## src/rtl/flash_write_scheduler.sv

```systemverilog
// flash_write_scheduler: round-robin drain of the sensor FIFOs into the single SPI flash write
// port. Each grant writes up to BURST_LEN words at sequential byte addresses that wrap at
// LIMIT_ADDR. After a stop request the scheduler keeps arbitrating until every FIFO is empty,
// then reports acquisition_done.
// Optional feature: define BURST_HEADER_EN to write a header word {8'hA5, sensor index} at the
// start of every grant. The header uses an address slot but does not count toward BURST_LEN.
module flash_write_scheduler #(
    parameter int unsigned           SENSOR_COUNT = 3,
    parameter int unsigned           DATA_WIDTH   = 16,
    parameter int unsigned           ADDR_WIDTH   = 24,
    parameter int unsigned           BURST_LEN    = 4,
    parameter logic [ADDR_WIDTH-1:0] BASE_ADDR    = 24'h000000,
    parameter logic [ADDR_WIDTH-1:0] LIMIT_ADDR   = 24'hFFFFFF
) (
    input  logic                               clk,
    input  logic                               rst_n,
    input  logic                               start_acquisition,
    input  logic                               stop_acquisition,
    input  logic [SENSOR_COUNT-1:0]            fifo_empty,
    input  logic [SENSOR_COUNT*DATA_WIDTH-1:0] fifo_data,
    output logic [SENSOR_COUNT-1:0]            fifo_read,
    input  logic                               flash_write_ready,
    output logic                               flash_write_start,
    output logic [DATA_WIDTH-1:0]              flash_write_data,
    output logic [ADDR_WIDTH-1:0]              flash_write_addr,
    output logic [$clog2(SENSOR_COUNT)-1:0]    active_sensor,
    output logic                               acquisition_done
);

    localparam int unsigned IdxW = $clog2(SENSOR_COUNT);
    localparam int unsigned CntW = $clog2(BURST_LEN + 1);
    localparam logic [ADDR_WIDTH:0] Step = (ADDR_WIDTH + 1)'(DATA_WIDTH / 8);
    // Highest address from which a full word still fits below LIMIT_ADDR.
    localparam logic [ADDR_WIDTH:0] WrapThr = {1'b0, LIMIT_ADDR} - Step + (ADDR_WIDTH + 1)'(1);
    localparam logic [CntW-1:0] BurstMax = CntW'(BURST_LEN);
    localparam logic [IdxW-1:0] LastIdx = IdxW'(SENSOR_COUNT - 1);

    typedef enum logic [3:0] {
        StIdle,
        StArb,
`ifdef BURST_HEADER_EN
        StHdr,
`endif
        StPop,
        StCap,
        StWait,
        StWr,
        StFall,
        StRise,
        StDone
    } state_e;

    state_e                  state_q, state_d;
    logic [IdxW-1:0]         ptr_q, ptr_d;
    logic [IdxW-1:0]         grant_q, grant_d;
    logic [CntW-1:0]         cnt_q, cnt_d;
    logic [ADDR_WIDTH-1:0]   addr_q, addr_d;
    logic [DATA_WIDTH-1:0]   data_q, data_d;
    logic                    stop_q, stop_d;
    logic                    hdr_pending;
    logic                    found;
    logic [IdxW-1:0]         pick;
    int unsigned             scan_idx;
    logic [ADDR_WIDTH:0]     addr_inc;

`ifdef BURST_HEADER_EN
    logic hdr_q, hdr_d;
    assign hdr_pending = hdr_q;
`else
    assign hdr_pending = 1'b0;
`endif

    // State register and datapath registers with synchronous reset.
    always_ff @(posedge clk) begin
        if (!rst_n) begin
            state_q <= StIdle;
            ptr_q   <= '0;
            grant_q <= '0;
            cnt_q   <= '0;
            addr_q  <= BASE_ADDR;
            data_q  <= '0;
            stop_q  <= 1'b0;
`ifdef BURST_HEADER_EN
            hdr_q   <= 1'b0;
`endif
        end else begin
            state_q <= state_d;
            ptr_q   <= ptr_d;
            grant_q <= grant_d;
            cnt_q   <= cnt_d;
            addr_q  <= addr_d;
            data_q  <= data_d;
            stop_q  <= stop_d;
`ifdef BURST_HEADER_EN
            hdr_q   <= hdr_d;
`endif
        end
    end

    // Round-robin search: first non-empty FIFO at or after the pointer, wrapping.
    always_comb begin
        found    = 1'b0;
        pick     = ptr_q;
        scan_idx = 0;
        for (int unsigned k = 0; k < SENSOR_COUNT; k++) begin
            scan_idx = (32'(ptr_q) + k) % SENSOR_COUNT;
            if (!found && !fifo_empty[scan_idx]) begin
                found = 1'b1;
                pick  = IdxW'(scan_idx);
            end
        end
    end

    // Next-state and register-update logic.
    always_comb begin
        state_d  = state_q;
        ptr_d    = ptr_q;
        grant_d  = grant_q;
        cnt_d    = cnt_q;
        addr_d   = addr_q;
        data_d   = data_q;
        stop_d   = stop_q | stop_acquisition;
        addr_inc = {1'b0, addr_q} + Step;
`ifdef BURST_HEADER_EN
        hdr_d    = hdr_q;
`endif
        unique case (state_q)
            StIdle, StDone: begin
                // Outside a session stop is ignored unless it arrives together with start.
                stop_d = 1'b0;
                if (start_acquisition) begin
                    state_d = StArb;
                    stop_d  = stop_acquisition;
                    addr_d  = BASE_ADDR;
                    ptr_d   = '0;
                end
            end
            StArb: begin
                if (found) begin
                    grant_d = pick;
                    cnt_d   = '0;
`ifdef BURST_HEADER_EN
                    state_d = StHdr;
`else
                    state_d = StPop;
`endif
                end else if (stop_q) begin
                    state_d = StDone;
                end
            end
`ifdef BURST_HEADER_EN
            StHdr: begin
                data_d  = {8'hA5, (DATA_WIDTH - 8)'(grant_q)};
                hdr_d   = 1'b1;
                state_d = flash_write_ready ? StWr : StWait;
            end
`endif
            StPop: begin
                cnt_d   = cnt_q + CntW'(1);
`ifdef BURST_HEADER_EN
                hdr_d   = 1'b0;
`endif
                state_d = StCap;
            end
            StCap: begin
                data_d  = fifo_data[grant_q*DATA_WIDTH +: DATA_WIDTH];
                state_d = flash_write_ready ? StWr : StWait;
            end
            StWait: begin
                if (flash_write_ready) state_d = StWr;
            end
            StWr: begin
                // Ready may already have dropped by the end of the start cycle.
                state_d = flash_write_ready ? StFall : StRise;
            end
            StFall: begin
                if (!flash_write_ready) state_d = StRise;
            end
            StRise: begin
                if (flash_write_ready) begin
                    addr_d = (addr_inc > WrapThr) ? BASE_ADDR : addr_inc[ADDR_WIDTH-1:0];
                    if ((hdr_pending || cnt_q < BurstMax) && !fifo_empty[grant_q]) begin
                        state_d = StPop;
                    end else begin
                        ptr_d   = (grant_q == LastIdx) ? '0 : grant_q + IdxW'(1);
                        state_d = StArb;
                    end
                end
            end
            default: state_d = StIdle;
        endcase
    end

    // Outputs decoded from the current state.
    always_comb begin
        fifo_read = '0;
        if (state_q == StPop) fifo_read[grant_q] = 1'b1;
        flash_write_start = (state_q == StWr);
        acquisition_done  = (state_q == StDone);
    end

    assign flash_write_data = data_q;
    assign flash_write_addr = addr_q;
    assign active_sensor    = grant_q;

endmodule

```

## config.mk

```make
export PLATFORM = ihp-sg13g2
export DESIGN_NAME = flash_write_scheduler
export DESIGN_NICKNAME = d
export VERILOG_FILES = /design/src/rtl/flash_write_scheduler.sv
export SDC_FILE = /design/constraint.sdc
export NUM_CORES = 1
export LEC_CHECK = 0
export BUFFER_PORTS_ARGS = -buffer_cell sg13g2_buf_2
export CORE_MARGIN = 20
export CORE_UTILIZATION = 55
export DETAILED_ROUTE_END_ITERATION = 8
export PLACE_DENSITY = 0.84
export SETUP_SLACK_MARGIN = 0.05
export SLEW_MARGIN = 5
export SYNTH_ARGS = -nofsm -noshare
export SYNTH_HDL_FRONTEND = slang
export SYNTH_SLANG_ARGS = --single-unit
```

## constraint.sdc

```tcl
create_clock -name clk -period 2.4 [get_ports clk]
set_clock_uncertainty 0.1 [all_clocks]
set_input_delay 0.36 -clock clk [delete_from_list [all_inputs] [get_ports clk]]
set_output_delay 0.36 -clock clk [all_outputs]
set_load 0.01 [all_outputs]
```

==> key figures, run 1 <==
Run status
  – Status: finished clean

Cells and area
  – Total Nets Final: 549
  – Area delta synth->final: 25.66%
  – Share of layout cells above drive strength 1: 22.78%
  – Ant. Diodes: 0

Synth
  – Count of cell types in the netlist: 34
  – Yosys warning count: 1
  – Top cells by area, synth: dfrbpq_1, mux2_1, a221oi_1
  – Most frequent cell after synthesis: dfrbpq_1
  – Synth Flop Type: dfrbpq_1
  – Mapped Cells: 329
  – Top-area cell type share of the netlist area: 46.01%
  – Seq/Total Area, Yosys: 46.01%
  – Synthesis-stage register bit count: 51
  – Most instantiated cells after synthesis: dfrbpq_1, nor2_1, nor3_1, a221oi_1, nor2b_1
  – Area leader, netlist: dfrbpq_1
  – Synthesized area: 5430 um^2
  – Average cell area after synthesis: 16.51 um^2

Floorplanning
  – Die Wd: 139.4 um
  – IO Pins: 103
  – Tap cells: 0
  – Core Area: 9344 um^2
  – Initial Util: 58.12%
  – Rows: 25
  – Die Y: 139.4 um
  – Die area: 19420 um^2

Place
  – Post-DP HPWL: 9.757 mm
  – Port buffer count: 101
  – Gp weighted congestion: 0.5662
  – Dpl ws: 0.6938 ns

Drt
  – First-pass DRT Iterations: 4
  – Via count: 2788
  – Routed Antenna Nets: 0
  – DR WL/cell: 23.99 um
  – Post-Route WL: 11.90 mm
  – Vias per Instance: 5.621
  – Residual DRC count: 0
  – Initial drt markers: 251

Clock tree
  – Clock Latency Late Sink: 0.23 ns
  – Clk pin slew, worst setup/hold paths: 0.05 ns
  – Setup bufs post-CTS: 0
  – CTS buffer count: 9
  – Hold-fix buffers at CTS: 0
  – Clk sinks: 51
  – Clock Tree Root: buf_4
  – Worst-case clock buffer depth: 2
  – CTS H-tree depth: 3
  – Post_cts resized: 0
  – CTS tree: done

STA
  – Fin crit period: 1.818 ns
  – Fin crit share: 75.76%
  – Max_slew headroom: 86.31%
  – Final Setup Violations: 0
  – Pins over their fanout limit: 0
  – Fmax: 0.5500 GHz
  – Post-route setup slack: 0.5818 ns
  – Fin Setup TNS: 0 ns
  – RSZ-0062 raised after global routing: false
  – Fin. Hold Viols: 0
  – Worst-margin pin slew: 0.3433 ns
  – Slew Limit Fails: 0

Global route
  – First-pass GRT wire length: 18.24 mm
  – Gr ovfl total: 0
  – Initial antenna violation count: 0
  – Number of global-route vias before repair: 2784
  – Largest net degree at the start of global routing: 9
  – GRT Overall Usage: 8.300%

Worst setup path
  – Critical Path AT: 1.36 ns
  – Crit Path Max Fanout: 7
  – Start point of the critical path: state_q[1]$_SDFFE_PN0P_
  – R2R Path Start: state_q[2]$_SDFFE_PN0P_
  – Crit start category: flip-flop
  – WP data required: 1.94 ns
  – Worst Setup End Kind: output pin
  – Crit path kind: flip-flop to output pin

Hold path
  – Hold path start: flash_write_data[4]$_SDFFE_PN0P_
  – Hold Crit Class: flip-flop to flip-flop

Pwr
  – Peak supply drop: 3.722 mV
  – PwrDens: 312.3 nW/um^2
  – Total leakage power: 188.8 nW

Job
  – Maxcap violations: 0
state kept, by name, indices dropped and copies added (netlist names):
name,count
stop_q,1
cnt_q,3
flash_write_data,16
state_q,4
active_sensor,2
ptr_q,2
flash_write_addr,23
stage by stage:
step	instance area [um^2]	total power, mW	hold slack [ns]	std cells	util, %
after global routing	6824	2.225	0.1948	496	73.03
final	6824	2.131	0.2123	496	73.03
after global placement	6666	1.793	0.1939	482	71.34
after CTS	6824	2.140	0.1998	496	73.03
after floorplan	5793	1.666	0.1882	379	-
after detailed placement	6666	1.817	0.1981	482	71.34
worst max-delay path, stage by stage (launching register included):
cell	delay (ns)
dfrbpq_1	0.22
buf_1	0.16
nand2b_1	0.10
nor3_1	0.29
and2_1	0.17
and2_1	0.09
buf_2	0.09
metal layers:
metal / routed length (um) / vias up / GRT usage (%)
Metal5: 0 / - / 0
Metal1: - / 1486 / -
Metal4: 487 / 0 / 0.3596
Metal2: 6812 / 1222 / 23.11
Metal3: 4599 / 80 / 11.29
cells in the final DEF, fill, tap and decap left out, types with 2 or more instances in the layout:
cell,count
a21o_1,2
a21oi_1,8
a221oi_1,22
a22oi_1,2
and2_1,6
and3_1,4
buf_1,25
buf_2,101
buf_4,9
dfrbpq_1,51
inv_1,18
mux2_1,19
nand2_1,15
nand2b_1,6
nand3_1,11
nand3b_1,5
nand4_1,6
nor2_1,33
nor2b_1,22
nor3_1,25
nor4_1,14
o21ai_1,9
tiehi,51
xnor2_1,19
xor2_1,5
report_power, final:
part,total [mW],internal (mW),switching (mW)
Combinational,0.528,0.233,0.295
Sequential,1.28,1.24,0.0376
Clock,0.325,0.144,0.180
Total,2.13,1.62,0.513
final cells by class:
| class | count | area (um^2) |
|---|---|---|
| Clock buffer | 9 | 130.6 |
| Clock inverter | 5 | 27.22 |
| Fill cell | 456 | 2520 |
| Inverter | 13 | 70.76 |
| Multi-Input combinational cell | 240 | 2622 |
| Sequential cell | 51 | 2498 |
| Tie cell | 52 | 377.4 |
| Timing Repair Buffer | 126 | 1098 |
kinds of logic (layout without fill, tap and decap cells):
group,count (synthesis),in the layout,share of synthesized area [%]
DFF,51,51,46.01
and+or+nand+nor,153,153,25.66
muxes,19,19,6.348
xor gates and xnor gates,24,24,6.415
AOI/OAI and AO/OA,44,44,9.855
buffers and inverters,36,153,5.446
other,2,52,0.2673
worst paths after layout:
check / slack (ns) / cells past startpoint / end
worst max-delay path: 0.58 / 6 / fifo_read[1]
worst min-delay path: 0.21 / 2 / flash_write_data[4]$_SDFFE_PN0P_
worst max register to register: 0.70 / 8 / flash_write_data[4]$_SDFFE_PN0P_
worst min register to register: 0.21 / 2 / flash_write_data[4]$_SDFFE_PN0P_
(Power assumes the default switching activity.)
==> run 2, diff against run 1 <==
Settings changed: ABC_AREA from default to 1, CORE_UTILIZATION 55 to 52, PLACE_DENSITY 0.84 to 0.8.
Clock period 2.4 ns to 1.7 ns, I/O delays scaled along.
==> run 2 against run 1 <==
Compared with the run above:
- final cell count is 13% higher
- synthesized cell count is 18% higher
- clock power is 42% higher
- via count is 8.3% higher
- clock-buffer cell count stayed put
- worst setup slack worse by 0.38 ns
- utilization is 4.2 points lower
- register-to-register slack worse by 0.50 ns
- non-clock buffer count is 7 lower
- critical path depth is 4 higher
- critical path type is now flip-flop to flip-flop
- critical endpoint is now flash_write_addr[7]$_SDFFE_PN0P_
- largest cell class is now flip-flops and latches
- largest power group unchanged
- highest routed layer is now Metal5
==> key figures, run 2 <==
Drt
  – Metal2 wire length: 6.180 mm (-9.3%)
  – DR WL/cell: 21.09 um (-12%)
  – Via count: 3019 (+8.3%)
  – First-pass DRT Iterations: 4 (unchanged)
  – WL Metal4: 239 um (-51%)
  – Vias per Instance: 5.381 (-4.3%)
  – WL Metal3: 5.389 mm (+17%)
  – Initial drt markers: 191 (-24%)
  – Residual DRC count: 0 (unchanged)
  – Post-Route WL: 11.83 mm (-0.55%)
  – Routed Antenna Nets: 0 (unchanged)
  – Top Metal Used: Metal5

Clock tree
  – Hold-fix buffers at CTS: 0 (unchanged)
  – Setup bufs post-CTS: 0 (unchanged)
  – CTS buffer count: 9 (unchanged)
  – Clock Latency Late Sink: 0.23 ns (about the same)
  – CTS tree: done
  – Clock Tree Root: buf_4
  – Worst-case clock buffer depth: 2 (unchanged)
  – Post_cts resized: 0 (unchanged)
  – CTS H-tree depth: 3 (unchanged)
  – Clk sinks: 51 (unchanged)
  – Clk pin slew, worst setup/hold paths: 0.05 ns (about the same)

Synth
  – Top-area cell type share of the netlist area: 46.89% (+0.88 points)
  – Mux contribution to synthesized area: 0% (-6.3 points)
  – Count of cell types in the netlist: 28 (-18%)
  – Area leader, netlist: dfrbpq_1
  – Average cell area after synthesis: 13.70 um^2 (-17%)
  – Most frequent cell after synthesis: a21oi_1
  – Synthesis-stage register bit count: 51 (unchanged)
  – Simple-gate portion of the synthesized area: 26.15% (+0.49 points)
  – Synthesized area: 5329 um^2 (-1.9%)
  – Most instantiated cells after synthesis: a21oi_1, dfrbpq_1, nand2_1, inv_1, nor2_1
  – Top cells by area, synth: dfrbpq_1, a21oi_1, nand2_1
  – Largest family of logic cells by synthesized area: simple AND/OR/NAND/NOR gates
  – Yosys warning count: 1 (unchanged)
  – Compound-Gate Fraction of Synth Area: 19.67% (+9.8 points)
  – Synth Flop Type: dfrbpq_1
  – Seq/Total Area, Yosys: 46.89% (+0.88 points)
  – Mapped Cells: 389 (+18%)
  – Xor-xnor portion of the synthesized cell area: 0.2724% (-6.1 points)

Worst setup path
  – CP endpoint: flash_write_addr[7]$_SDFFE_PN0P_
  – Cells along the critical path: nand2_2 > nor2_2 > nand3_1 > nor2_1 > nand3_1 > nor2_1 > nor2b_2 > inv_2 > buf_1 > nor3_1
  – Start point of the critical path: flash_write_addr[10]$_SDFFE_PN0P_
  – Worst R2R Setup Slack: 0.20 ns (-0.50 ns)
  – Worst Setup End Kind: flip-flop
  – Crit path max-delay family: simple AND/OR/NAND/NOR gates
  – Slowest cell on crit path: dfrbpq_1
  – R2R Path Start: flash_write_addr[10]$_SDFFE_PN0P_
  – Crit Path Max Fanout: 6 (-1)
  – Capture point of the worst reg-to-reg path: flash_write_addr[7]$_SDFFE_PN0P_
  – CP Depth: 10 (+4)
  – WP data required: 1.72 ns (-0.22 ns)
  – Worst reg2reg path depth: 10 (+2)
  – Critical path's largest stage delay: 0.22 ns (-0.07 ns)
  – Critical Path AT: 1.52 ns (+0.16 ns)
  – Buffers & Inverters on Critical Path: 2 (unchanged)
  – Crit start category: flip-flop
  – Crit path kind: flip-flop to flip-flop

STA
  – Fin. Hold Viols: 0 (unchanged)
  – Fin crit share: 88.24%
  – Pins over their fanout limit: 0 (unchanged)
  – Fin Setup TNS: 0 ns (unchanged)
  – Fmax: 0.6667 GHz
  – Hold slack: 0.08911 ns (-0.1232 ns)
  – Post-route setup slack: 0.2000 ns (-0.3818 ns)
  – Slew Limit Fails: 0 (unchanged)
  – RSZ-0062 raised after global routing: false
  – Final Setup Violations: 0 (unchanged)
  – Fin crit period: 1.500 ns
  – Max_slew headroom: 88.28% (+2.0 points)
  – Worst-margin pin slew: 0.2938 ns (-0.04950 ns)

Place
  – Gp weighted congestion: 0.5595 (-1.2%)
  – Placed Area: 6655 um^2 (-0.16%)
  – Post-DP HPWL: 9.960 mm (+2.1%)
  – Dpl ws: 0.1667 ns (-0.5271 ns)
  – Port buffer count: 101 (unchanged)

Global route
  – Largest net degree at the start of global routing: 9 (unchanged)
  – Gr ovfl total: 0 (unchanged)
  – Initial antenna violation count: 0 (unchanged)
  – GRT Overall Usage: 8.131% (-0.17 points)
  – Number of global-route vias before repair: 3007 (+8.0%)
  – First-pass GRT wire length: 18.29 mm (+0.24%)

Cells and area
  – Fillers: 522 (+14%)
  – Ant. Diodes: 0 (unchanged)
  – Max reg flops: 23 (unchanged)
  – Most common cell after layout, fill and taps aside: buf_2
  – Most frequent cells in the layout: buf_2, a21oi_1, tiehi
  – Area delta synth->final: 27.95%
  – Multi-input gate area: 2457 um^2 (-6.3%)
  – Share of layout cells above drive strength 1: 23.71% (+0.93 points)
  – Total Nets Final: 614 (+12%)
  – Final instance area: 6819 um^2 (about the same)
  – Seq. cell area: 2502 um^2 (+0.15%)

Floorplanning
  – IO Pins: 103 (unchanged)
  – Initial Util: 53.79% (-4.3 points)
  – Core Area: 9907 um^2 (+6.0%)
  – Die area: 19950 um^2 (+2.7%)
  – Rows: 26 (+4.0%)
  – Tap cells: 0 (unchanged)
  – Die Y: 141.2 um (+1.3%)
  – Die Wd: 141.2 um (+1.3%)

Hold path
  – Hold Crit Class: input port to flip-flop
  – Hold path start: stop_acquisition

Pwr
  – Total power draw: 3.366 mW (+58%)
  – Peak supply drop: 4.822 mV (+30%)
  – PwrDens: 493.6 nW/um^2 (+58%)
  – Total leakage power: 219.1 nW (+16%)

Run status
  – Status: finished clean

Job
  – Maxcap violations: 0 (unchanged)
## run 2: cell count changes in the layout (fill, tap and decap cells not counted), moves of 11 or more
| cell | before | now |
|---|---|---|
| inv_1 | 18 | 49 |
| o21ai_1 | 9 | 33 |
| nand2_1 | 15 | 49 |
| a221oi_1 | 22 | 1 |
| mux2_1 | 19 | 0 |
| xnor2_1 | 19 | 1 |
| nor2b_1 | 22 | 11 |
| a21oi_1 | 8 | 59 |
| nor4_1 | 14 | 1 |
| a22oi_1 | 2 | 17 |
## run 2: per-layer routing
metal   up-vias  track usage (%)
Metal5        -                0
Metal4        2                0
Metal3       68            12.84
Metal2     1316            20.65
Metal1     1633                -
## run 2: worst register-to-register path: cells and delay by family, from the launching register on
kind / cells / stage delay [ns]
buffers and inverters: 2 / 0.20
AND/OR/NAND/NOR: 8 / 0.86
flip-flops: 1 / 0.22
## run 2: where the power goes
part / switching, mW / internal (mW)
clock: 0.256 / 0.204
combinational: 0.646 / 0.362
sequential: 0.0762 / 1.82
total: 0.979 / 2.39
## run 2: final cells by class
class / count / share of cell area, %
clock inverter: 5 / 0.3991
inverter: 48 / 3.991
sequential: 51 / 36.70
tie: 52 / 5.535
clock buffer: 9 / 1.916
multi-input combinational: 277 / 36.03
timing repair buffer: 119 / 15.43
## run 2: worst min-delay path by stage
| stage | endpoint | slack (ns) | cells after the start |
|---|---|---|---|
| finish | stop_q$_SDFF_PN0_ | 0.09 | 3 |
| global route | stop_q$_SDFF_PN0_ | 0.07 | 3 |
| CTS | stop_q$_SDFF_PN0_ | 0.08 | 3 |
| detailed placement | flash_write_addr[17]$_SDFFE_PN0P_ | 0.19 | 2 |
| global placement | cnt_q[2]$_SDFFE_PN0P_ | 0.19 | 1 |
| floorplan | cnt_q[2]$_SDFFE_PN0P_ | 0.16 | 1 |
## run 2: cells by family after synthesis
| group | count (synthesis) |
|---|---|
| AND/OR/NAND/NOR | 165 |
| other | 2 |
| flip-flops | 51 |
| AO/OA/AOI/OAI | 111 |
| XOR/XNOR | 1 |
| buffers and inverters | 59 |
## run 2: stage by stage
step	utilization (%)	std cells
CTS	68.77	561
floorplan	-	439
global route	68.83	561
finish	68.83	561
detailed placement	67.18	547
global placement	67.18	547
==> run 3, diff against run 2 <==
Settings changed: ABC_AREA 1 to default, CORE_UTILIZATION 52 to 53, PLACE_DENSITY 0.8 to 0.81, RECOVER_POWER from default to 100.
==> run 3 against run 2 <==
Compared with the run above:
- total power shrank 10%
- via count shrank 6.0%
- worst setup slack lost 0.016 ns
- combinational power shrank 27%
- sequential share of layout area grew 0.15 points
- first-iteration DRC count grew 7.3%
- largest cell class is now multi-input combinational cells
- largest power group unchanged
==> key figures, run 3 (synthesis results as in run 1) <==
Global route
  – Largest net degree at the start of global routing: 9 (unchanged)
  – First-pass GRT wire length: 18.73 mm (+2.4%)
  – GRT Overall Usage: 8.280% (+0.15 points)
  – Initial antenna violation count: 0 (unchanged)
  – Gr ovfl total: 0 (unchanged)
  – Number of global-route vias before repair: 2926 (-2.7%)

Cells and area
  – Area delta synth->final: 24.96%
  – Most frequent cells in the layout: buf_1, buf_2, tiehi, dfrbpq_1, nor2_1
  – Multi-input gate area: 2622 um^2 (+6.7%)
  – Seq. cell area: 2500 um^2 (about the same)
  – Max reg flops: 23 (unchanged)
  – Final Core Density: 68.50% (-0.33 points)
  – Share of layout cells above drive strength 1: 13.77% (-9.9 points)
  – Fillers: 526 (+0.77%)
  – Total Nets Final: 554 (-9.8%)
  – Layout Cells excl Fill: 501 (-11%)
  – Ant. Diodes: 0 (unchanged)
  – Most common cell after layout, fill and taps aside: buf_1

Run status
  – Status: finished clean

Floorplanning
  – Die area: 19940 um^2 (about the same)
  – Tap cells: 0 (unchanged)
  – Initial Util: 54.82% (+1.0 points)
  – Die Wd: 141.2 um (about the same)
  – Core Area: 9907 um^2 (unchanged)
  – Rows: 26 (unchanged)
  – IO Pins: 103 (unchanged)
  – Die Y: 141.2 um (about the same)

Clock tree
  – Setup bufs post-CTS: 0 (unchanged)
  – CTS buffer count: 9 (unchanged)
  – Clk pin slew, worst setup/hold paths: 0.05 ns (about the same)
  – Clk sinks: 51 (unchanged)
  – Clock Latency Late Sink: 0.23 ns (about the same)
  – Worst-case clock buffer depth: 2 (unchanged)
  – Clock Tree Root: buf_4
  – CTS tree: done
  – CTS H-tree depth: 3 (unchanged)

Worst setup path
  – Worst reg2reg path depth: 6 (-4)
  – Crit start category: flip-flop
  – Capture point of the worst reg-to-reg path: flash_write_addr[12]$_SDFFE_PN0P_
  – WP data required: 1.34 ns (-0.38 ns)
  – Crit path kind: flip-flop to output pin
  – R2R Path Start: state_q[2]$_SDFFE_PN0P_
  – Crit Path Max Fanout: 8 (+2)
  – Worst Setup End Kind: output pin
  – Buffers & Inverters on Critical Path: 3 (+1)
  – Critical path's largest stage delay: 0.24 ns (+0.02 ns)
  – Critical Path AT: 1.16 ns (-0.36 ns)
  – Slowest cell on crit path: dfrbpq_2
  – Worst R2R Setup Slack: 0.21 ns (about the same)
  – Cells along the critical path: buf_4 > nand2b_1 > nor3_1 > buf_1 > and2_1 > buf_1
  – Crit path max-delay family: buffers and inverters
  – CP most frequent cell: buf_1

Hold path
  – Hold Crit Class: input port to flip-flop
  – Cells on Worst Hold Path: 3 (unchanged)
  – Hold path start: stop_acquisition
  – Hold Crit Endpoint: stop_q$_SDFF_PN0_

STA
  – Fin crit share: 89.19% (+0.95 points)
  – Worst-margin pin slew: 0.3122 ns (+0.01838 ns)
  – RSZ-0062 raised after global routing: false
  – Max_slew headroom: 87.55% (-0.73 points)
  – Fin Setup TNS: 0 ns (unchanged)
  – Fmax: 0.6595 GHz (-1.1%)
  – Final Setup Violations: 0 (unchanged)
  – Fin crit period: 1.516 ns (+0.01623 ns)
  – Pins over their fanout limit: 0 (unchanged)
  – Slew Limit Fails: 0 (unchanged)
  – Post-route setup slack: 0.1837 ns (-0.01623 ns)
  – Fin. Hold Viols: 0 (unchanged)

Pwr
  – Combinational share of power: 24.6% (-5.3 points)
  – Flop pwr share: 59.9% (+3.5 points)
  – Total leakage power: 216.9 nW (-0.99%)
  – Clk pwr share: 15.5% (+1.8 points)
  – Switching share of power: 24.30% (-4.8 points)
  – NetSw: 0.7325 mW (-25%)
  – PwrDens: 444.2 nW/um^2 (-10%)
  – Pint: 2.282 mW (-4.4%)
  – Peak supply drop: 3.733 mV (-23%)

Place
  – Port buffer count: 101 (unchanged)
  – Post-DP HPWL: 9.927 mm (-0.33%)
  – Dpl ws: 0.1799 ns (+0.01322 ns)
  – Dpl cells: 487 (-11%)
  – Gp weighted congestion: 0.5333 (-4.7%)

Drt
  – WL Metal3: 4.720 mm (-12%)
  – DR WL/cell: 23.93 um (+13%)
  – Initial drt markers: 205 (+7.3%)
  – Metal2 wire length: 6.808 mm (+10%)
  – Via count: 2839 (-6.0%)
  – WL Metal4: 459 um (+92%)
  – Post-Route WL: 11.99 mm (+1.3%)
  – Residual DRC count: 0 (unchanged)
  – Routed Antenna Nets: 0 (unchanged)
  – First-pass DRT Iterations: 4 (unchanged)
  – Vias per Instance: 5.667 (+5.3%)

Job
  – Maxcap violations: 0 (unchanged)
==> run 3: metrics by stage <==
step | power, mW | hold WS [ns] | cell area (um^2)
floorplan | 2.352 | 0.1882 | 5793
global placement | 2.546 | 0.1932 | 6702
detailed placement | 2.572 | 0.1984 | 6702
CTS | 3.036 | 0.09784 | 6862
global route | 3.152 | 0.1313 | 6786
finish | 3.014 | 0.1366 | 6786
==> run 3: power by group through the flow <==
| stage | registers, mW | clock network (mW) | logic (mW) |
|---|---|---|---|
| 6_report | 1.81 | 0.466 | 0.742 |
| 5_1_grt | 1.81 | 0.521 | 0.819 |
| 4_1_cts | 1.80 | 0.484 | 0.750 |
| 3_5_place_dp | 1.83 | 0 | 0.745 |
| 3_3_place_gp | 1.82 | 0 | 0.723 |
| 2_1_floorplan | 1.82 | 0 | 0.528 |
==> run 3: worst min-delay path, cell delays in order <==
cell and delay [ns]:
buf_2 0.06, a22oi_1 0.07, nor2_1 0.05
==> run 3: area by class of cell <==
type	count	share of cell area, %
Clock buffer	9	1.925
Clock inverter	5	0.4011
Inverter	13	1.043
Multi-Input combinational cell	240	38.64
Sequential cell	51	36.84
Tie cell	52	5.561
Timing Repair Buffer	131	15.59
==> run 3: worst max path at each step <==
| stage | endpoint | slack (ns) | depth (start not counted) | from |
|---|---|---|---|---|
| after global placement | flash_write_addr[11]$_SDFFE_PN0P_ | 0.29 | 6 | state_q[0]$_SDFFE_PN0P_ |
| after CTS | fifo_read[2] | 0.10 | 6 | state_q[1]$_SDFFE_PN0P_ |
| after floorplan | flash_write_addr[10]$_SDFFE_PN0P_ | 0.41 | 8 | flash_write_addr[4]$_SDFFE_PN0P_ |
| after detailed placement | flash_write_addr[15]$_SDFFE_PN0P_ | 0.18 | 6 | state_q[0]$_SDFFE_PN0P_ |
| final | fifo_read[2] | 0.18 | 6 | state_q[1]$_SDFFE_PN0P_ |
| after global routing | fifo_read[0] | 0.07 | 5 | active_sensor[0]$_SDFFE_PN0P_ |
==> run 3: per-layer routing <==
metal	part of all wire, %	track usage, %	vias up
Metal1	-	-	1497
Metal2	57	23.17	1267
Metal3	39	11.47	75
Metal4	3.8	0	0
Metal5	0	0	-
==> run 3: repair_timing <==
item                       in CTS  in global routing
resized for setup               1                  3
gates cloned                    0                  0
setup endpoints to repair       1                  8
pin swaps                       0                  1
hold buffers                    0                  0
